### config.mk
export PLATFORM = ihp-sg13g2
export DESIGN_NAME = m68k_bus_responder_flat
export DESIGN_NICKNAME = d
export VERILOG_FILES = /design/src/rtl/m68k_bus_responder_if.sv /design/src/rtl/m68k_bus_responder.sv /design/src/flat_wrapper.sv
export SDC_FILE = /design/constraint.sdc
export NUM_CORES = 1
export LEC_CHECK = 0
export ABC_AREA = 1
export BUFFER_PORTS_ARGS = -buffer_cell sg13g2_buf_2
export CAP_MARGIN = 20
export CORE_ASPECT_RATIO = 0.6
export CORE_MARGIN = 20
export CORE_UTILIZATION = 33
export DETAILED_ROUTE_END_ITERATION = 8
export SLEW_MARGIN = 5
export SYNTH_ARGS = -nofsm -noshare
export SYNTH_HDL_FRONTEND = slang
export SYNTH_SLANG_ARGS = --single-unit
### constraint.sdc
create_clock -name SYSCLK -period 3.75 [get_ports SYSCLK]
set_clock_uncertainty 0.2 [all_clocks]
set_input_delay 0 -clock SYSCLK [delete_from_list [all_inputs] [get_ports SYSCLK]]
set_output_delay 0 -clock SYSCLK [all_outputs]
set_load 0.005 [all_outputs]
### src/rtl/m68k_bus_responder_if.sv
// 68000 bus signals between a bus master and the mailbox responder.
// The master drives address, data and strobes; the responder returns read data, data enable and DTACK.
interface m68k_bus_responder_if;
    logic [23:1] BUS_A;
    logic [15:0] BUS_D_IN;
    logic        BUS_nAS;
    logic        BUS_nUDS;
    logic        BUS_nLDS;
    logic        BUS_RnW;
    logic [15:0] BUS_D_OUT;
    logic        BUS_D_OE;
    logic        BUS_nDTACK_OE;

    modport master (
        output BUS_A, BUS_D_IN, BUS_nAS, BUS_nUDS, BUS_nLDS, BUS_RnW,
        input  BUS_D_OUT, BUS_D_OE, BUS_nDTACK_OE
    );

    modport slave (
        input  BUS_A, BUS_D_IN, BUS_nAS, BUS_nUDS, BUS_nLDS, BUS_RnW,
        output BUS_D_OUT, BUS_D_OE, BUS_nDTACK_OE
    );
endinterface

### src/rtl/m68k_bus_responder.sv
// 68000 bus target that terminates cycles hitting a small word mailbox shared with a Pi register port.
// Optional feature: define RESP_IRQ_EN to add the INT_OE / INT_ACK doorbell interrupt pair.
module m68k_bus_responder #(
    parameter logic [23:0] BASE_ADDR = 24'hE90000,
    parameter int unsigned WIN_LOG2  = 3,
    parameter int unsigned ACK_DELAY = 4
) (
    input  logic                SYSCLK,
    input  logic                RESET,
    input  logic                ENABLE,
    m68k_bus_responder_if.slave bus,
    input  logic [WIN_LOG2-1:0] PI_ADDR,
    input  logic [15:0]         PI_WDATA,
    input  logic                PI_WE,
    output logic [15:0]         PI_RDATA,
    output logic                DOORBELL
`ifdef RESP_IRQ_EN
    ,
    output logic                INT_OE,
    input  logic                INT_ACK
`endif
);

    localparam int unsigned         WORDS   = 1 << WIN_LOG2;
    localparam logic [WIN_LOG2-1:0] TOP_IDX = WIN_LOG2'(WORDS - 1);
    localparam logic [3:0]          CNT_INI = 4'(ACK_DELAY - 1);
    localparam bit                  ACK_NOW = (ACK_DELAY <= 1);

    typedef enum logic [2:0] {
        S_IDLE,
        S_DECODE,
        S_ACCESS,
        S_ACK,
        S_RELEASE
    } state_e;

    // Two-flop synchronizers; bit [1] is the stable copy.
    logic [1:0] nas_sync_q;
    logic [1:0] nuds_sync_q;
    logic [1:0] nlds_sync_q;
    logic [1:0] rnw_sync_q;

    // NOTE: sequential state only ever uses non-blocking assignments so every flop samples pre-edge values.
    always_ff @(posedge SYSCLK or posedge RESET) begin
        if (RESET) begin
            nas_sync_q  <= 2'b11;
            nuds_sync_q <= 2'b11;
            nlds_sync_q <= 2'b11;
            rnw_sync_q  <= 2'b11;
        end else begin
            nas_sync_q  <= {nas_sync_q[0],  bus.BUS_nAS};
            nuds_sync_q <= {nuds_sync_q[0], bus.BUS_nUDS};
            nlds_sync_q <= {nlds_sync_q[0], bus.BUS_nLDS};
            rnw_sync_q  <= {rnw_sync_q[0],  bus.BUS_RnW};
        end
    end

    logic as_act;
    logic uds_act;
    logic lds_act;
    logic hit;

    assign as_act  = ~nas_sync_q[1];
    assign uds_act = ~nuds_sync_q[1];
    assign lds_act = ~nlds_sync_q[1];
    assign hit     = (bus.BUS_A[23:WIN_LOG2+1] == BASE_ADDR[23:WIN_LOG2+1]);

    state_e              state_q,    state_d;
    logic [WIN_LOG2-1:0] idx_q,      idx_d;
    logic                rnw_q,      rnw_d;
    logic [15:0]         wdata_q,    wdata_d;
    logic                wuds_q,     wuds_d;
    logic                wlds_q,     wlds_d;
    logic [15:0]         dout_q,     dout_d;
    logic                oe_q,       oe_d;
    logic                dtack_q,    dtack_d;
    logic                doorbell_q, doorbell_d;
    logic [3:0]          cnt_q,      cnt_d;
    logic                bus_wr;

    logic [15:0] mbox_q [WORDS];
    logic [15:0] mbox_d [WORDS];

    // NOTE: every signal written here gets a default first, so no path leaves one unassigned and no latch appears.
    always_comb begin
        state_d    = state_q;
        idx_d      = idx_q;
        rnw_d      = rnw_q;
        wdata_d    = wdata_q;
        wuds_d     = wuds_q;
        wlds_d     = wlds_q;
        dout_d     = dout_q;
        oe_d       = oe_q;
        dtack_d    = dtack_q;
        cnt_d      = cnt_q;
        doorbell_d = 1'b0;
        bus_wr     = 1'b0;

        unique case (state_q)
            S_IDLE: begin
                if (as_act) begin
                    if (ENABLE && hit) begin
                        state_d = S_DECODE;
                        idx_d   = bus.BUS_A[WIN_LOG2:1];
                        rnw_d   = rnw_sync_q[1];
                    end else begin
                        // Not ours: sit out the cycle without ever driving the bus.
                        state_d = S_RELEASE;
                    end
                end
            end

            S_DECODE: begin
                if (!as_act) begin
                    state_d = S_IDLE;
                end else if (uds_act || lds_act) begin
                    state_d = S_ACCESS;
                    if (rnw_q) begin
                        dout_d = mbox_q[idx_q];
                        oe_d   = 1'b1;
                    end else begin
                        // Write data is valid once the trailing data strobe is seen.
                        wdata_d    = bus.BUS_D_IN;
                        wuds_d     = uds_act;
                        wlds_d     = lds_act;
                        doorbell_d = (idx_q == TOP_IDX);
                    end
                end
            end

            S_ACCESS: begin
                bus_wr = ~rnw_q;
                cnt_d  = CNT_INI;
                if (ACK_NOW) begin
                    dtack_d = 1'b1;
                    state_d = S_RELEASE;
                end else begin
                    state_d = S_ACK;
                end
            end

            S_ACK: begin
                if (!as_act) begin
                    state_d = S_IDLE;
                    oe_d    = 1'b0;
                end else if (cnt_q == 4'd1) begin
                    dtack_d = 1'b1;
                    state_d = S_RELEASE;
                end else begin
                    cnt_d = cnt_q - 4'd1;
                end
            end

            S_RELEASE: begin
                if (!as_act) begin
                    oe_d    = 1'b0;
                    dtack_d = 1'b0;
                    state_d = S_IDLE;
                end
            end

            default: state_d = S_IDLE;
        endcase
    end

    always_ff @(posedge SYSCLK or posedge RESET) begin
        if (RESET) begin
            state_q    <= S_IDLE;
            idx_q      <= '0;
            rnw_q      <= 1'b1;
            wdata_q    <= '0;
            wuds_q     <= 1'b0;
            wlds_q     <= 1'b0;
            dout_q     <= '0;
            oe_q       <= 1'b0;
            dtack_q    <= 1'b0;
            doorbell_q <= 1'b0;
            cnt_q      <= '0;
        end else begin
            state_q    <= state_d;
            idx_q      <= idx_d;
            rnw_q      <= rnw_d;
            wdata_q    <= wdata_d;
            wuds_q     <= wuds_d;
            wlds_q     <= wlds_d;
            dout_q     <= dout_d;
            oe_q       <= oe_d;
            dtack_q    <= dtack_d;
            doorbell_q <= doorbell_d;
            cnt_q      <= cnt_d;
        end
    end

    // Bus bytes take priority over a same-cycle Pi write to the same word.
    always_comb begin
        mbox_d = mbox_q;
        if (PI_WE && !(bus_wr && (PI_ADDR == idx_q))) begin
            mbox_d[PI_ADDR] = PI_WDATA;
        end
        if (bus_wr) begin
            if (wuds_q) mbox_d[idx_q][15:8] = wdata_q[15:8];
            if (wlds_q) mbox_d[idx_q][7:0]  = wdata_q[7:0];
        end
    end

    // NOTE: the mailbox is a handful of flops, not a RAM macro, so clearing it on reset is cheap and required.
    always_ff @(posedge SYSCLK or posedge RESET) begin
        if (RESET) begin
            for (int i = 0; i < WORDS; i++) begin
                mbox_q[i] <= '0;
            end
        end else begin
            mbox_q <= mbox_d;
        end
    end

`ifdef RESP_IRQ_EN
    logic int_q, int_d;

    // A doorbell in the same cycle as an acknowledge keeps the request pending.
    always_comb begin
        int_d = int_q;
        if (doorbell_q) begin
            int_d = 1'b1;
        end else if (INT_ACK) begin
            int_d = 1'b0;
        end
    end

    always_ff @(posedge SYSCLK or posedge RESET) begin
        if (RESET) begin
            int_q <= 1'b0;
        end else begin
            int_q <= int_d;
        end
    end

    assign INT_OE = int_q;
`endif

    assign bus.BUS_D_OUT     = dout_q;
    assign bus.BUS_D_OE      = oe_q;
    assign bus.BUS_nDTACK_OE = dtack_q;
    assign DOORBELL          = doorbell_q;
    assign PI_RDATA          = mbox_q[PI_ADDR];

endmodule

### src/flat_wrapper.sv
// flat-port wrapper written by rule: the top's interface ports become plain ports
module m68k_bus_responder_flat 
#(
    parameter logic [23:0] BASE_ADDR = 24'hE90000,
    parameter int unsigned WIN_LOG2  = 3,
    parameter int unsigned ACK_DELAY = 4
)
  (SYSCLK, RESET, ENABLE, PI_ADDR, PI_WDATA, PI_WE, PI_RDATA, DOORBELL, bus_BUS_A, bus_BUS_D_IN, bus_BUS_nAS, bus_BUS_nUDS, bus_BUS_nLDS, bus_BUS_RnW, bus_BUS_D_OUT, bus_BUS_D_OE, bus_BUS_nDTACK_OE);
  m68k_bus_responder_if bus_i ();
  input  logic SYSCLK;
  input  logic RESET;
  input  logic ENABLE;
  input  logic [WIN_LOG2-1:0] PI_ADDR;
  input  logic [15:0] PI_WDATA;
  input  logic PI_WE;
  output logic [15:0] PI_RDATA;
  output logic DOORBELL;
  input wire logic [$bits(bus_i.BUS_A)-1:0] bus_BUS_A;
  input wire logic [$bits(bus_i.BUS_D_IN)-1:0] bus_BUS_D_IN;
  input wire logic [$bits(bus_i.BUS_nAS)-1:0] bus_BUS_nAS;
  input wire logic [$bits(bus_i.BUS_nUDS)-1:0] bus_BUS_nUDS;
  input wire logic [$bits(bus_i.BUS_nLDS)-1:0] bus_BUS_nLDS;
  input wire logic [$bits(bus_i.BUS_RnW)-1:0] bus_BUS_RnW;
  output wire logic [$bits(bus_i.BUS_D_OUT)-1:0] bus_BUS_D_OUT;
  output wire logic [$bits(bus_i.BUS_D_OE)-1:0] bus_BUS_D_OE;
  output wire logic [$bits(bus_i.BUS_nDTACK_OE)-1:0] bus_BUS_nDTACK_OE;
  assign bus_i.BUS_A = bus_BUS_A;
  assign bus_i.BUS_D_IN = bus_BUS_D_IN;
  assign bus_i.BUS_nAS = bus_BUS_nAS;
  assign bus_i.BUS_nUDS = bus_BUS_nUDS;
  assign bus_i.BUS_nLDS = bus_BUS_nLDS;
  assign bus_i.BUS_RnW = bus_BUS_RnW;
  assign bus_BUS_D_OUT = bus_i.BUS_D_OUT;
  assign bus_BUS_D_OE = bus_i.BUS_D_OE;
  assign bus_BUS_nDTACK_OE = bus_i.BUS_nDTACK_OE;
  m68k_bus_responder #(.BASE_ADDR(BASE_ADDR), .WIN_LOG2(WIN_LOG2), .ACK_DELAY(ACK_DELAY)) u_core (.SYSCLK(SYSCLK), .RESET(RESET), .ENABLE(ENABLE), .bus(bus_i), .PI_ADDR(PI_ADDR), .PI_WDATA(PI_WDATA), .PI_WE(PI_WE), .PI_RDATA(PI_RDATA), .DOORBELL(DOORBELL));
endmodule
### ihp-sg13g2_excerpts/config.mk
# From ihp-sg13g2/config.mk (excerpt)
# The design's config.mk overrides what is set with ?=.
export DONT_USE_CELLS += \
sg13g2_lgcp_1 \
sg13g2_sighold \
sg13g2_slgcp_1 \
sg13g2_dfrbp_2
export CORE_MARGIN ?= 17.5
export PLACE_DENSITY ?= 0.65
export MIN_ROUTING_LAYER    ?= Metal2
export MAX_ROUTING_LAYER    ?= Metal5
### ihp-sg13g2_excerpts/tech.lef
# From ihp-sg13g2/lef/sg13g2_tech.lef (excerpt)
LAYER Metal2
  TYPE ROUTING ;
  DIRECTION VERTICAL ;
  PITCH 0.48 ;
  WIDTH 0.20 ;
END Metal2
LAYER Metal3
  TYPE ROUTING ;
  DIRECTION HORIZONTAL ;
  PITCH 0.42 ;
  WIDTH 0.20 ;
END Metal3
LAYER Metal4
  TYPE ROUTING ;
  DIRECTION VERTICAL ;
  PITCH 0.48 ;
  WIDTH 0.20 ;
END Metal4
LAYER Metal5
  TYPE ROUTING ;
  DIRECTION HORIZONTAL ;
  PITCH 0.42 ;
  WIDTH 0.20 ;
END Metal5
# From ihp-sg13g2/lef/sg13g2_stdcell.lef (excerpt)
SITE CoreSite
  CLASS CORE ;
  SIZE 0.48 BY 3.78 ;
END CoreSite
### ihp-sg13g2_excerpts/setRC.tcl
# From ihp-sg13g2/setRC.tcl (excerpt)
# kohm/um and pF/um, for estimates until the routed wires are extracted.
set_layer_rc -layer Metal2 -resistance 2.53519E-03 -capacitance 1.69121E-04
set_layer_rc -layer Metal3 -resistance 1.54329E-03 -capacitance 1.82832E-04
set_layer_rc -layer Metal4 -resistance 6.31424E-04 -capacitance 1.66454E-04
set_layer_rc -layer Metal5 -resistance 6.84051E-04 -capacitance 8.57431E-05
set_wire_rc -signal -resistance 2.07259E-03 -capacitance 1.73072E-04
set_wire_rc -clock -resistance 2.48603E-03 -capacitance 1.44812E-04
### ihp-sg13g2_excerpts/cells.lib
/* An excerpt, not the whole library; the values are those that the flow read. It holds, for a
   selection of cell families, the type with the most total area after synthesis (run 1). Some cells
   of the worst setup path after layout (run 1) are included. Delay tables are given for some arcs
   of that path, cut to the rows and columns near its slews and loads. Other cells, attributes and
   tables are omitted. */
/* ihp-sg13g2/lib/sg13g2_stdcell_typ_1p20V_25C.lib */
library (sg13g2_stdcell_typ_1p20V_25C) {
  delay_model : table_lookup;
  capacitive_load_unit (1,pf);
  leakage_power_unit : "1pW";
  time_unit : "1ns";
  voltage_unit : "1V";
  nom_temperature : 25;
  nom_voltage : 1.2;
  operating_conditions (sg13g2_stdcell_typ_1p20V_25C) {
    process : 1;
    temperature : 25;
    voltage : 1.2;
  }
  lu_table_template (TIMING_DELAY_7x7ds1) {
    variable_1 : input_net_transition;
    variable_2 : total_output_net_capacitance;
  }
  cell (sg13g2_a22oi_1) {
    area : 10.8486;
    cell_leakage_power : 138.865;
    pin (Y) {
      direction : "output";
      function : "!((A1*A2)+(B1*B2))";
    }
    pin (A1) {
      direction : "input";
      capacitance : 0.00310361;
      rise_capacitance : 0.00308057;
      fall_capacitance : 0.00312665;
    }
    pin (A2) {
      direction : "input";
      capacitance : 0.00309569;
      rise_capacitance : 0.00314706;
      fall_capacitance : 0.00304433;
    }
    pin (B1) {
      direction : "input";
      capacitance : 0.00303787;
      rise_capacitance : 0.00317505;
      fall_capacitance : 0.0029007;
    }
    pin (B2) {
      direction : "input";
      capacitance : 0.00301539;
      rise_capacitance : 0.00307879;
      fall_capacitance : 0.002952;
    }
  }
  cell (sg13g2_buf_8) {
    area : 23.5872;
    cell_leakage_power : 692.69;
    pin (X) {
      direction : "output";
      function : "A";
    }
    pin (A) {
      direction : "input";
      capacitance : 0.00856578;
      rise_capacitance : 0.00870885;
      fall_capacitance : 0.00842272;
    }
  }
  cell (sg13g2_dfrbpq_1) {
    area : 48.9888;
    cell_leakage_power : 510.516;
    pin (Q) {
      direction : "output";
      function : "IQ";
    }
    pin (CLK) {
      direction : "input";
      capacitance : 0.00276968;
      rise_capacitance : 0.00296935;
      fall_capacitance : 0.00253673;
    }
    pin (D) {
      direction : "input";
      capacitance : 0.00141962;
      rise_capacitance : 0.00140953;
      fall_capacitance : 0.00142972;
    }
    pin (RESET_B) {
      direction : "input";
      capacitance : 0.00508666;
      rise_capacitance : 0.00509659;
      fall_capacitance : 0.00507838;
    }
    ff (IQ,IQN) {
      clear : "RESET_B'";
      clocked_on : "CLK";
      next_state : "D";
    }
  }
  cell (sg13g2_dlygate4sd3_1) {
    area : 16.3296;
    pin (X) {
      direction : "output";
      function : "A";
      timing () {
        related_pin : "A";
        timing_sense : positive_unate;
        timing_type : combinational;
        cell_fall (TIMING_DELAY_7x7ds1) {
          index_1 ("0.0186, 0.0966, 0.174");
          index_2 ("0.001, 0.0234");
          values ( \
            "0.35893, 0.437052", \
            "0.402075, 0.480173", \
            "0.438218, 0.516379" \
          );
        }
      }
    }
    pin (A) {
      direction : "input";
      capacitance : 0.00150175;
      rise_capacitance : 0.00148316;
      fall_capacitance : 0.00152035;
    }
  }
  cell (sg13g2_nand2_1) {
    area : 7.2576;
    cell_leakage_power : 81.2456;
    pin (Y) {
      direction : "output";
      function : "!(A*B)";
      timing () {
        related_pin : "A";
        timing_sense : negative_unate;
        timing_type : combinational;
        cell_fall (TIMING_DELAY_7x7ds1) {
          index_1 ("0.0186, 0.0966, 0.174");
          index_2 ("0.001, 0.0234");
          values ( \
            "0.0301493, 0.124142", \
            "0.0529312, 0.165599", \
            "0.0657727, 0.201198" \
          );
        }
      }
    }
    pin (A) {
      direction : "input";
      capacitance : 0.00288593;
      rise_capacitance : 0.00292764;
      fall_capacitance : 0.00284422;
    }
    pin (B) {
      direction : "input";
      capacitance : 0.00297812;
      rise_capacitance : 0.00309603;
      fall_capacitance : 0.0028602;
    }
  }
  cell (sg13g2_nor2b_1) {
    area : 9.072;
    cell_leakage_power : 130.258;
    pin (Y) {
      direction : "output";
      function : "!(A+!B_N)";
    }
    pin (A) {
      direction : "input";
      capacitance : 0.00292348;
      rise_capacitance : 0.00299738;
      fall_capacitance : 0.00284958;
    }
    pin (B_N) {
      direction : "input";
      capacitance : 0.00226593;
      rise_capacitance : 0.00229613;
      fall_capacitance : 0.00223574;
    }
  }
  cell (sg13g2_nor2b_2) {
    area : 12.7008;
    pin (Y) {
      direction : "output";
      function : "!(A+!B_N)";
      timing () {
        related_pin : "A";
        timing_sense : negative_unate;
        timing_type : combinational;
        cell_rise (TIMING_DELAY_7x7ds1) {
          index_1 ("0.0186, 0.0966");
          index_2 ("0.001, 0.0468");
          values ( \
            "0.0307219, 0.166918", \
            "0.0513053, 0.202243" \
          );
        }
      }
    }
    pin (A) {
      direction : "input";
      capacitance : 0.00567165;
      rise_capacitance : 0.00582798;
      fall_capacitance : 0.00551533;
    }
    pin (B_N) {
      direction : "input";
      capacitance : 0.00268047;
      rise_capacitance : 0.00272502;
      fall_capacitance : 0.00263592;
    }
  }
  cell (sg13g2_nor3_1) {
    area : 9.072;
    pin (Y) {
      direction : "output";
      function : "!(A+B+C)";
      timing () {
        related_pin : "A";
        timing_sense : negative_unate;
        timing_type : combinational;
        cell_rise (TIMING_DELAY_7x7ds1) {
          index_1 ("0.0186, 0.0966");
          index_2 ("0.001, 0.0234");
          values ( \
            "0.0767666, 0.275602", \
            "0.10234, 0.302984" \
          );
        }
      }
    }
    pin (A) {
      direction : "input";
      capacitance : 0.00301098;
      rise_capacitance : 0.00297013;
      fall_capacitance : 0.00305182;
    }
    pin (B) {
      direction : "input";
      capacitance : 0.00302226;
      rise_capacitance : 0.00301265;
      fall_capacitance : 0.00303188;
    }
    pin (C) {
      direction : "input";
      capacitance : 0.00289876;
      rise_capacitance : 0.00297618;
      fall_capacitance : 0.00282134;
    }
  }
}
The excerpt's cells in the synthesized netlist (run 1)
Instances and area: dfrbpq_1 (count 184, area 9013.9 sq um); nor2b_1 (count 270, area 2449.4 sq um); nand2_1 (count 335, area 2431.3 sq um); a22oi_1 (count 99, area 1074.0 sq um); buf_8 (count 38, area 896.3 sq um); nor2b_2 (count 28, area 355.6 sq um); nor3_1 (count 14, area 127.0 sq um); other types (21) (count 446, area 4603.1 sq um); total (count 1414, area 20950.8 sq um).

Slew, load and delay along the final worst setup path (run 1)
Loads are pin plus wire capacitance. Wire resistance can move a delay away from a plain table lookup.

Path type: input port to flip-flop. Arrival at the input port: 0.0000 ns.

Arcs: dlygate4sd3_1 (pins A->X, edge in and out rise->rise, input wire delay 0.0001 ns, slew at the input 0.0002 ns, fanout 1, load 0.0049 pF, arc delay 0.3488 ns, arrival at the output 0.3489 ns); buf_2 (pins A->X, edge in and out rise->rise, input wire delay 0.0000 ns, slew at the input 0.0410 ns, fanout 1, load 0.0034 pF, arc delay 0.0706 ns, arrival at the output 0.4196 ns); nand2_1 (pins A->Y, edge in and out rise->fall, input wire delay 0.0000 ns, slew at the input 0.0205 ns, fanout 1, load 0.0020 pF, arc delay 0.0350 ns, arrival at the output 0.4545 ns); dlygate4sd3_1 (pins A->X, edge in and out fall->fall, input wire delay 0.0000 ns, slew at the input 0.0244 ns, fanout 1, load 0.0052 pF, arc delay 0.3769 ns, arrival at the output 0.8315 ns); nor3_1 (pins A->Y, edge in and out fall->rise, input wire delay 0.0001 ns, slew at the input 0.0431 ns, fanout 1, load 0.0031 pF, arc delay 0.1036 ns, arrival at the output 0.9351 ns); dlygate4sd3_1 (pins A->X, edge in and out rise->rise, input wire delay 0.0000 ns, slew at the input 0.0830 ns, fanout 1, load 0.0038 pF, arc delay 0.3882 ns, arrival at the output 1.3234 ns); nand3_1 (pins A->Y, edge in and out rise->fall, input wire delay 0.0000 ns, slew at the input 0.0372 ns, fanout 1, load 0.0047 pF, arc delay 0.0728 ns, arrival at the output 1.3962 ns); dlygate4sd3_1 (pins A->X, edge in and out fall->fall, input wire delay 0.0000 ns, slew at the input 0.0677 ns, fanout 2, load 0.0126 pF, arc delay 0.4264 ns, arrival at the output 1.8227 ns); nor2b_2 (pins A->Y, edge in and out fall->rise, input wire delay 0.0002 ns, slew at the input 0.0660 ns, fanout 6, load 0.0271 pF, arc delay 0.1259 ns, arrival at the output 1.9489 ns); nand3_1 (pins A->Y, edge in and out rise->fall, input wire delay 0.0002 ns, slew at the input 0.1304 ns, fanout 1, load 0.0032 pF, arc delay 0.0919 ns, arrival at the output 2.0410 ns); dlygate4sd3_1 (pins A->X, edge in and out fall->fall, input wire delay 0.0000 ns, slew at the input 0.0692 ns, fanout 1, load 0.0043 pF, arc delay 0.3984 ns, arrival at the output 2.4394 ns); nand2_1 (pins B->Y, edge in and out fall->rise, input wire delay 0.0000 ns, slew at the input 0.0405 ns, fanout 1, load 0.0033 pF, arc delay 0.0408 ns, arrival at the output 2.4802 ns); dlygate4sd3_1 (pins A->X, edge in and out rise->rise, input wire delay 0.0000 ns, slew at the input 0.0308 ns, fanout 1, load 0.0036 pF, arc delay 0.3603 ns, arrival at the output 2.8405 ns).

Arrival: 2.8406 ns. Required time: 3.7299 ns. Path slack: 0.8893 ns.

==> metrics.md, run 1 <==
| Metric | Value |
|---|---|
| Commonest non-fill, non-tap cells in the layout | `nand2_1, nor2b_1, dfrbpq_1` |
| Deepest clock path buffer count | `3` |
| Fmax | `349.6 MHz` |
| Site Rows | `50` |
| Critical path's most frequent cell | `dlygate4sd3_1` |
| Leak | `2500 nW` |
| Final Hold Vio Count | `0` |
| TritonCTS Sinks | `around 180` |
| IO buf count | `100` |
| Commonest non-fill, non-tap cell in the layout | `nand2_1` |
| Xor/xnor cell area share of the yosys netlist | `0.002078` |
| Violated checks | `fanout limit` |
| Seq/Total Area, Yosys | `0.4302` |
| Worst setup SP type | `primary input` |
| Routed Antenna Nets | `0` |
| DRC Markers | `0` |
| MaxCap Viol Count | `0` |
| Vias per std cell | `roughly 6.6` |
| PwrDens | `288.0 nW/µm²` |
| First-pass GRT wire length | `between 80000 and 90000 µm` |
| TNS Setup | `0 ps` |
| Synthesized Nets | `1480` |
| Synth-to-Final Area Change | `14.45%` |
| CTS tree | `done` |
| Max-slew headroom | `0.7132` |
| Worst hold path type | `primary input to flip-flop` |
| Initial Util | `0.3412` |
| Core area | `between 60000 and 70000 µm²` |
| Diode count | `0` |
| Unrepaired setup endpoints after global routing | `false` |
| Distinct cells, synth | `28` |
| CTS Hold Bufs | `~60` |
| Largest family of logic cells by synthesized area | `simple AND/OR/NAND/NOR gates` |
| Syn Inst Count | `approximately 1400` |
| Clock Latency Late Sink | `roughly 300 ps` |
| Starting DRT DRC Count | `~800` |
| Clk slew on worst S/H paths | `approximately 20 ps` |
| Maximum vdd ir drop | `7.512 mV` |
| Die area | `around 86000 µm²` |
| Crit Path Max Fanout | `6` |
| Min cycle time layout | `around 2900 ps` |
| CP required | `about 3700 ps` |
| Antenna violations before repair | `0` |
| Multiplexer area fraction after synthesis | `0.01386` |
| Crit Path Class | `primary input to flip-flop` |
| I/O Pins | `between 100 and 150` |
| Nature of the critical path endpoint | `flip-flop` |
| Total Power | `6.907 mW` |
| Synth Cell Area | `20950 µm²` |
| Synth warn | `1` |
| Crit-path max cell delay | `between 400 and 500 ps` |
| DR vias | `10819` |
| Die height | `approximately 240 µm` |
| Cell chain of the critical path | `dlygate4sd3_1 > buf_2 > nand2_1 > dlygate4sd3_1 > nor3_1 > dlygate4sd3_1 > nand3_1 > dlygate4sd3_1 > nor2b_2 > nand3_1 > dlygate4sd3_1 > nand2_1 > dlygate4sd3_1` |
| Drt pass-1 iters | `6` |
| Synth Register Bits | `about 180` |
| Core Util, Final | `0.3905` |
| Share of layout cells above drive strength 1 | `0.1351` |
| Final worst-path cycle share | `0.7629` |
| Worst Tran Pin Value | `719.1 ps` |
| Max-fanout violation count | `1` |
| Die width | `approximately 370 µm` |
| Routed length per instance | `around 37 µm` |
| Clock root cell | `buf_16` |
| Status | `finished with violations` |
| # Taps | `0` |
| Htree depth | `5` |
| PostCTS Resize Cnt | `0` |
| Post-synthesis simple-gate area fraction | `0.3759` |
| WHS | `~47 ps` |
| Final setup viols | `0` |
| Compound-gate portion of the synthesized area | `0.06036` |
| CP max-delay cell | `dlygate4sd3_1` |
| CTS buffer count | `49` |
| # nets final | `about 1700` |
| Worst EP arrival | `~2800 ps` |
| GRT Overall Usage | `0.09145` |
| Post-CTS setup buffers | `0` |
| Slew Viols, Final | `0` |
| Vias in the first global route | `10947` |
| Syn_area_per_cell | `about 15 µm²` |
| Gpl congestion | `~0.57` |
| Final wirelength | `roughly 61000 µm` |
| Largest net degree at the start of global routing | `17` |
| Dpl hpwl | `around 48000 µm` |
| GRT overflow | `0` |
==> sequential cells by signal, summed over array words and instances (netlist names) <==
signal and cells:
u_core.nlds_sync_q 2, u_core.wdata_q 16, u_core.wlds_q 1, u_core.nuds_sync_q 2
u_core.cnt_q 4, u_core.mbox_q 128, u_core.idx_q 3, u_core.bus.BUS_nDTACK_OE 1
u_core.rnw_q 1, u_core.rnw_sync_q 2, u_core.DOORBELL 1, u_core.state_q 3
u_core.wuds_q 1, u_core.bus.BUS_D_OE 1, u_core.nas_sync_q 2, u_core.bus.BUS_D_OUT 16
==> power breakdown <==
group	internal, mW	switching (mW)
logic	0.379	0.376
clock network	1.90	0.765
registers	3.17	0.311
total	5.45	1.45
==> worst paths after layout <==
path                            slack (ps)                     start                        to  cells past startpoint
worst max-delay path                   890             bus_BUS_A[21]           u_core.idx_q[1]                     13
worst min-delay path                    50                PI_ADDR[1]        u_core.mbox_q[108]                      6
worst max register to register        1410           u_core.idx_q[0]         u_core.mbox_q[17]                      9
worst min register to register          90  u_core.bus.BUS_nDTACK_OE  u_core.bus.BUS_nDTACK_OE                      2
max in group asynchronous             2030                     RESET         u_core.mbox_q[65]                      7
min in group asynchronous              230                     RESET        u_core.wdata_q[13]                      3
==> layer usage <==
metal	vias up	wire (µm)	global-route usage	share of wire
Metal4	124	2632	0.003738	0.043
Metal5	-	1850	0.006321	0.030
Metal2	4910	23460	0.1681	0.39
Metal1	5237	-	-	-
Metal3	548	32820	0.1843	0.54
==> stage by stage <==
step           instances  instance area (µm²)  setup slack [ps]
4_1_cts             1651                23980             972.5
2_1_floorplan       1414                20950             218.6
6_report            1651                23980             889.3
3_5_place_dp        1533                20720              1757
5_1_grt             1651                23980             797.1
3_3_place_gp        1533                20720              1776
==> logic make-up after synthesis <==
| group | count (synthesis) |
|---|---|
| simple gates | 923 |
| buf+inv | 168 |
| xor+xnor | 3 |
| compound gates | 120 |
| mux | 16 |
| flops | 184 |
==> Yosys cell counts (all sizes together) <==
master,n,share of area
inv,57,0.018
mux2,16,0.014
nand3,156,0.068
nor3,24,0.014
a22oi,99,0.051
nand2b,4,0.0017
nor4,4,0.0021
a21oi,7,0.0030
and2,3,0.0013
nor2,72,0.025
o21ai,14,0.0061
xor2,3,0.0021
nor2b,298,0.13
or2,1,0.00043
nand2,342,0.12
dfrbpq,184,0.43
buf,111,0.10
nand4,19,0.0099
==> area by class of cell <==
type	instances	area (µm²)
multi-input combinational	1062	9477
clock inverter	8	43.55
fill	3864	37430
clock buffer	49	2223
sequential	184	9014
inverter	57	377.4
timing repair buffer	291	2849
==> worst max-delay path, delay by kind of cell <==
family                 cells  cell delay (ps)
buffers and inverters      7             2380
AND/OR/NAND/NOR            6              460
Note: power is estimated with default switching activity, not from simulation.
==> run 2, diff against run 1 <==
==> constraint.sdc (replaced) <==
create_clock -name SYSCLK -period 2.8 [get_ports SYSCLK]
set_clock_uncertainty 0.2 [all_clocks]
set_input_delay 0 -clock SYSCLK [delete_from_list [all_inputs] [get_ports SYSCLK]]
set_output_delay 0 -clock SYSCLK [all_outputs]
set_load 0.005 [all_outputs]
==> metrics.md, run 2 (synthesis results as in run 1) <==
| Metric | Value |
|---|---|
| Status | `finished with violations (unchanged)` |
| Violated checks | `fanout limit (unchanged)` |
| Min cycle time layout | `2687 ps` |
| Routed length per instance | `36.32 µm (was 36.80 µm)` |
| TNS Setup | `0 ps (unchanged)` |
| Deepest clock path buffer count | `3 (unchanged)` |
| Diode count | `0 (unchanged)` |
| PwrDens | `383.3 nW/µm² (was 288.0 nW/µm²)` |
| Drt pass-1 iters | `5 (was 6)` |
| Worst Tran Pin Value | `830.5 ps (was 719.1 ps)` |
| Vias in the first global route | `10972 (was 10947)` |
| Commonest non-fill, non-tap cells in the layout | `nand2_1, nor2b_1, dfrbpq_1 (unchanged)` |
| Final worst-path cycle share | `0.9596` |
| Worst path bufs/invs | `6 (was 7)` |
| Final Hold Vio Count | `0 (unchanged)` |
| Reg2Reg Depth | `8 (was 9)` |
| Crit Path Max Fanout | `5 (was 6)` |
| CTS buffer count | `49 (unchanged)` |
| Max-fanout violation count | `1 (unchanged)` |
| Core Util, Final | `0.3926 (was 0.3905)` |
| Commonest non-fill, non-tap cell in the layout | `nand2_1 (unchanged)` |
| Die width | `365.3 µm (unchanged)` |
| Metal4 WL post-DR | `2801 µm (was 2632 µm)` |
| Post-CTS setup buffers | `0 (unchanged)` |
| Leak | `2491 nW (was 2500 nW)` |
| Nature of the critical path endpoint | `flip-flop (unchanged)` |
| Routed Antenna Nets | `0 (unchanged)` |
| Delay-heaviest family, CP | `buffers and inverters (unchanged)` |
| Max-slew headroom | `0.6688 (was 0.7132)` |
| CP max-delay cell | `dlygate4sd3_1 (unchanged)` |
| First-pass GRT wire length | `85980 µm (was 86630 µm)` |
| Dpl hpwl | `46900 µm (was 47600 µm)` |
| Fmax | `roughly 370 MHz` |
| Starting DRT DRC Count | `879 (was 792)` |
| Total Power | `9.244 mW (was 6.907 mW)` |
| I/O Pins | `101 (unchanged)` |
| Crit-path max cell delay | `420 ps (was 430 ps)` |
| Cell chain of the critical path | `dlygate4sd3_1 > buf_2 > or2_1 > dlygate4sd3_1 > nor3_1 > dlygate4sd3_1 > nand3_1 > nor2b_2 > dlygate4sd3_1 > nand2_1 > nand2_1 > nand2_1 > dlygate4sd3_1 (was dlygate4sd3_1 > buf_2 > nand2_1 > dlygate4sd3_1 > nor3_1 > dlygate4sd3_1 > nand3_1 > dlygate4sd3_1 > nor2b_2 > nand3_1 > dlygate4sd3_1 > nand2_1 > dlygate4sd3_1)` |
| Max FFs per register | `128 (unchanged)` |
| IO buf count | `100 (unchanged)` |
| Synth-to-Final Area Change | `15.08% (was 14.45%)` |
| Core area | `61420 µm² (unchanged)` |
| GRT Overall Usage | `0.09060 (was 0.09145)` |
| Wl on Metal2 | `23390 µm (was 23460 µm)` |
| Critical Path End | `u_core.idx_q[2] (was u_core.idx_q[1])` |
| Slew Viols, Final | `0 (unchanged)` |
| Worst EP arrival | `2670 ps (was 2840 ps)` |
| Gpl congestion | `0.5444 (was 0.5662)` |
| DR vias | `10757 (was 10819)` |
| Clock Latency Late Sink | `300 ps (about the same)` |
| Htree depth | `5 (unchanged)` |
| Worst hold path type | `primary input to flip-flop (unchanged)` |
| Vias per std cell | `6.472 (was 6.553)` |
| Die area | `85920 µm² (unchanged)` |
| # nets final | `1722 (was 1711)` |
| Critical path's most frequent cell | `dlygate4sd3_1 (unchanged)` |
| GRT overflow | `0 (unchanged)` |
| Final setup viols | `0 (unchanged)` |
| Antenna violations before repair | `0 (unchanged)` |
| Metal3 wire length | `33130 µm (was 32820 µm)` |
| R2R Path Start | `u_core.idx_q[0] (unchanged)` |
| Critical path depth | `13 (unchanged)` |
| MaxCap Viol Count | `0 (unchanged)` |
| R2R Setup Slk | `630 ps (was 1410 ps)` |
| Initial Util | `0.3412 (unchanged)` |
| Share of layout cells above drive strength 1 | `0.1366 (was 0.1351)` |
| CTS tree | `done (unchanged)` |
| Design Area, Final | `24120 µm² (was 23980 µm²)` |
| Largest net degree at the start of global routing | `17 (unchanged)` |
| CP required | `2780 ps (was 3730 ps)` |
| TritonCTS Sinks | `184 (unchanged)` |
| Clock root cell | `buf_16 (unchanged)` |
| Clk slew on worst S/H paths | `20 ps (about the same)` |
| Maximum vdd ir drop | `26.90 mV (was 7.512 mV)` |
| DRC Markers | `0 (unchanged)` |
| Placed inst area | `20770 µm² (was 20720 µm²)` |
| R2R Path End | `u_core.bus.BUS_D_OUT[15] (was u_core.mbox_q[17])` |
| Crit Path Class | `primary input to flip-flop (unchanged)` |
| Final wirelength | `60360 µm (was 60760 µm)` |
| Unrepaired setup endpoints after global routing | `false (unchanged)` |
| # Taps | `0 (unchanged)` |
| Crit. Startpoint | `bus_BUS_A[12] (was bus_BUS_A[21])` |
| Worst setup SP type | `primary input (unchanged)` |
| Site Rows | `50 (unchanged)` |
| Largest reg by FF count | `u_core.mbox_q (unchanged)` |
| Die height | `235.2 µm (unchanged)` |
## run 2: cell types whose count changed in the layout (fill, tap and decap cells not counted), sizes merged
cell	delta
dlygate4sd3	+5
buf	+6
## run 2: how the worst min path moves through the flow
| stage | startpoint | endpoint | slack [ps] | depth (start not counted) |
|---|---|---|---|---|
| floorplan | bus_BUS_nAS | u_core.nas_sync_q[0] | -150 | 1 |
| global placement | bus_BUS_nAS | u_core.nas_sync_q[0] | -90 | 2 |
| detailed placement | bus_BUS_nAS | u_core.nas_sync_q[0] | -90 | 2 |
| CTS | bus_BUS_D_IN[8] | u_core.wdata_q[8] | 20 | 3 |
| global route | bus_BUS_D_IN[12] | u_core.wdata_q[12] | 40 | 3 |
| finish | bus_BUS_D_IN[12] | u_core.wdata_q[12] | 60 | 3 |
## run 2: layout make-up
cell class              count  area (µm²)
clock buffers              49        2223
multi-input cells        1062        9477
clock inverters             8       43.55
inverters                  57       379.2
fillers                  3882       37300
flip-flops and latches    184        9014
repair buffers            302        2979
## run 2: power by group
part | switching, mW | internal (mW)
clock | 1.05 | 2.54
combinational | 0.503 | 0.509
sequential | 0.388 | 4.25
total | 1.94 | 7.30
## run 2: routing by layer
metal / up-vias / part of all wire / track usage
Metal1: 5242 / - / -
Metal2: 4925 / 0.39 / 0.1685
Metal3: 505 / 0.55 / 0.1855
Metal4: 85 / 0.046 / 0.002642
Metal5: - / 0.017 / 0.002504
## run 2: timing repair
action | CTS | global route
hold buffers | 66 | 0
gates resized for setup | 0 | 0
endpoints found under the hold margin | 164 | 0
## run 2: metrics by stage
| stage | hold WS [ps] | instances | worst slack, ps |
|---|---|---|---|
| after floorplan | -149.2 | 1414 | 804.2 |
| after CTS | 24.06 | 1662 | 196.1 |
| after detailed placement | -88.24 | 1539 | 740.9 |
| final | 63.84 | 1662 | 113.1 |
| after global routing | 37.98 | 1662 | 5.073 |
| after global placement | -87.41 | 1539 | 770.5 |
## run 2: tightest hold or removal path: stages
cell and delay, ps:
dlygate4sd3_1 340, buf_2 70, mux2_1 80
==> run 3, diff against run 2 <==
==> constraint.sdc (replaced) <==
create_clock -name SYSCLK -period 3.2 [get_ports SYSCLK]
set_clock_uncertainty 0.2 [all_clocks]
set_input_delay 0 -clock SYSCLK [delete_from_list [all_inputs] [get_ports SYSCLK]]
set_output_delay 0 -clock SYSCLK [all_outputs]
set_load 0.005 [all_outputs]
==> metrics.md, run 3 (synthesis results as in run 1) <==
| Metric | Value |
|---|---|
| Status | `finished with violations (unchanged)` |
| Violated checks | `fanout limit (unchanged)` |
| Commonest non-fill, non-tap cell in the layout | `nand2_1 (unchanged)` |
| Hold path depth | `3 (unchanged)` |
| Leak | `2499 nW (was 2491 nW)` |
| Slew Viols, Final | `0 (unchanged)` |
| GRT overflow | `0 (unchanged)` |
| CP max-delay cell | `dlygate4sd3_1 (unchanged)` |
| Die width | `365.3 µm (unchanged)` |
| CTS Hold Bufs | `59 (was 66)` |
| Deepest clock path buffer count | `3 (unchanged)` |
| R2R Setup Slk | `1120 ps (was 630 ps)` |
| PwrDens | `336.1 nW/µm² (was 383.3 nW/µm²)` |
| Clock power frac | `0.387 (was 0.389)` |
| Worst setup SP type | `primary input (unchanged)` |
| Core area | `61420 µm² (unchanged)` |
| Largest reg by FF count | `u_core.mbox_q (unchanged)` |
| CP required | `3180 ps (was 2780 ps)` |
| DR vias | `10730 (was 10757)` |
| Largest net degree at the start of global routing | `17 (unchanged)` |
| Hold path start | `bus_BUS_D_IN[10] (was bus_BUS_D_IN[12])` |
| Clk slew on worst S/H paths | `20 ps (about the same)` |
| Final wirelength | `59660 µm (was 60360 µm)` |
| IO buf count | `100 (unchanged)` |
| Reg2Reg Depth | `9 (was 8)` |
| Max-slew headroom | `0.6912 (was 0.6688)` |
| Antenna violations before repair | `0 (unchanged)` |
| Dpl hpwl | `46640 µm (was 46900 µm)` |
| Gate power share | `0.110 (was 0.109)` |
| Site Rows | `50 (unchanged)` |
| Vias in the first global route | `10973 (was 10972)` |
| Total Power | `8.065 mW (was 9.244 mW)` |
| Vias per std cell | `6.483 (was 6.472)` |
| Die area | `85920 µm² (unchanged)` |
| Clock root cell | `buf_16 (unchanged)` |
| # Taps | `0 (unchanged)` |
| Flop pwr share | `0.503 (was 0.502)` |
| Die height | `235.2 µm (unchanged)` |
| Critical path's most frequent cell | `dlygate4sd3_1 (unchanged)` |
| Crit Path Class | `primary input to flip-flop (unchanged)` |
| Switching power | `1.676 mW (was 1.938 mW)` |
| Nature of the critical path endpoint | `flip-flop (unchanged)` |
| Share of layout cells above drive strength 1 | `0.1366 (about the same)` |
| Min cycle time layout | `around 2900 ps` |
| Worst hold path type | `primary input to flip-flop (unchanged)` |
| Maximum vdd ir drop | `4.203 mV (was 26.90 mV)` |
| GRT Overall Usage | `0.09002 (was 0.09060)` |
| MaxCap Viol Count | `0 (unchanged)` |
| Post-CTS setup buffers | `0 (unchanged)` |
| Routed Antenna Nets | `0 (unchanged)` |
| TNS Setup | `0 ps (unchanged)` |
| Final Hold Vio Count | `0 (unchanged)` |
| Routed length per instance | `36.05 µm (was 36.32 µm)` |
| Fillers | `3872 (was 3882)` |
| Max-fanout violation count | `1 (unchanged)` |
| DRC Markers | `0 (unchanged)` |
| CTS buffer count | `49 (unchanged)` |
| Starting DRT DRC Count | `813 (was 879)` |
| First-pass GRT wire length | `85320 µm (was 85980 µm)` |
| Worst EP arrival | `2860 ps (was 2670 ps)` |
| Final worst-path cycle share | `0.9022` |
| I/O Pins | `101 (unchanged)` |
| Clock Latency Late Sink | `300 ps (about the same)` |
| Diode count | `0 (unchanged)` |
| Final setup viols | `0 (unchanged)` |
| Switching share of total power | `0.2078 (was 0.2097)` |
| # nets final | `1715 (was 1722)` |
| R2R Path End | `u_core.bus.BUS_D_OUT[13] (was u_core.bus.BUS_D_OUT[15])` |
| Unrepaired setup endpoints after global routing | `false (unchanged)` |
| Drt pass-1 iters | `5 (unchanged)` |
| Power Internal | `6.387 mW (was 7.303 mW)` |
| Gpl congestion | `0.5380 (was 0.5444)` |
| Crit-path max cell delay | `430 ps (was 420 ps)` |
| Initial Util | `0.3412 (unchanged)` |
| Htree depth | `5 (unchanged)` |
| Hold EP | `u_core.wdata_q[10] (was u_core.wdata_q[12])` |
| R2R Path Start | `u_core.idx_q[0] (unchanged)` |
| TritonCTS Sinks | `184 (unchanged)` |
| Worst Tran Pin Value | `774.3 ps (was 830.5 ps)` |
| Commonest non-fill, non-tap cells in the layout | `nand2_1, nor2b_1, dfrbpq_1 (unchanged)` |
| Max FFs per register | `128 (unchanged)` |
| PostCTS Resize Cnt | `0 (unchanged)` |
| Synth-to-Final Area Change | `14.53% (was 15.08%)` |
| Crit Path Max Fanout | `6 (was 5)` |
| CTS tree | `done (unchanged)` |
| Cell chain of the critical path | `dlygate4sd3_1 > buf_2 > nand3_1 > dlygate4sd3_1 > nor3_1 > dlygate4sd3_1 > nand3_1 > dlygate4sd3_1 > nor2b_2 > nand3_1 > dlygate4sd3_1 > nand2_1 > dlygate4sd3_1 (was dlygate4sd3_1 > buf_2 > or2_1 > dlygate4sd3_1 > nor3_1 > dlygate4sd3_1 > nand3_1 > nor2b_2 > dlygate4sd3_1 > nand2_1 > nand2_1 > nand2_1 > dlygate4sd3_1)` |
| Fmax | `346.4 MHz` |
## run 3: cell count changes in the layout (fill, tap and decap cells not counted)
cell / previous run / this run
dlygate4sd3_1: 66 / 59
buf_1: 132 / 133
buf_2: 104 / 103
## run 3: power by group through the flow
stage          Sequential, mW  Combinational [mW]  Clock, mW
6_report                 4.06               0.884       3.12
3_5_place_dp             4.06               0.842          0
4_1_cts                  4.05               0.886       3.13
2_1_floorplan            3.90               0.580          0
3_3_place_gp             4.06               0.829          0
5_1_grt                  4.09               0.985       3.23
## run 3: worst max-delay path by stage
stage,slack (ps),startpoint,end,depth (start not counted)
floorplan,1200,RESET,u_core.DOORBELL,1
global placement,1240,u_core.idx_q[0],u_core.bus.BUS_D_OUT[11],9
detailed placement,1170,u_core.idx_q[0],u_core.bus.BUS_D_OUT[13],9
CTS,380,bus_BUS_A[15],u_core.idx_q[1],13
global route,190,bus_BUS_A[15],u_core.idx_q[2],13
finish,310,bus_BUS_A[15],u_core.idx_q[0],13
## run 3: through the flow
| step | hold slack [ps] | cell area, µm² | utilization | setup WS (ps) | instances |
|---|---|---|---|---|---|
| after floorplan | -149.2 | 20960 | - | 1204 | 1414 |
| after global placement | -88.32 | 20770 | 0.3382 | 1240 | 1539 |
| after detailed placement | -89.23 | 20770 | 0.3382 | 1170 | 1539 |
| after CTS | 18.10 | 24000 | 0.3908 | 378.9 | 1655 |
| after global routing | 29.80 | 24000 | 0.3908 | 190.1 | 1655 |
| final | 61.21 | 24000 | 0.3908 | 312.9 | 1655 |
## run 3: per-layer routing
metal   vias up  track usage  wire length [µm]
Metal1     5246            -                 -
Metal2     4915       0.1698             23740
Metal3      481       0.1815             32340
Metal4       88     0.002642              2422
Metal5        -     0.003498              1157
## run 3: area by class of cell
cell class / count / area (µm²) / share of cell area
multi-input cells: 1062 / 9477 / 0.3949
repair buffers: 295 / 2863 / 0.1193
clock inverters: 8 / 43.55 / 0.001814
clock buffers: 49 / 2223 / 0.09261
flip-flops and latches: 184 / 9014 / 0.3756
inverters: 57 / 379.2 / 0.01580
## run 3: worst max-delay path, delay by kind of cell
family        cells  cell delay, ps
buf+inv           7            2390
simple gates      6             480
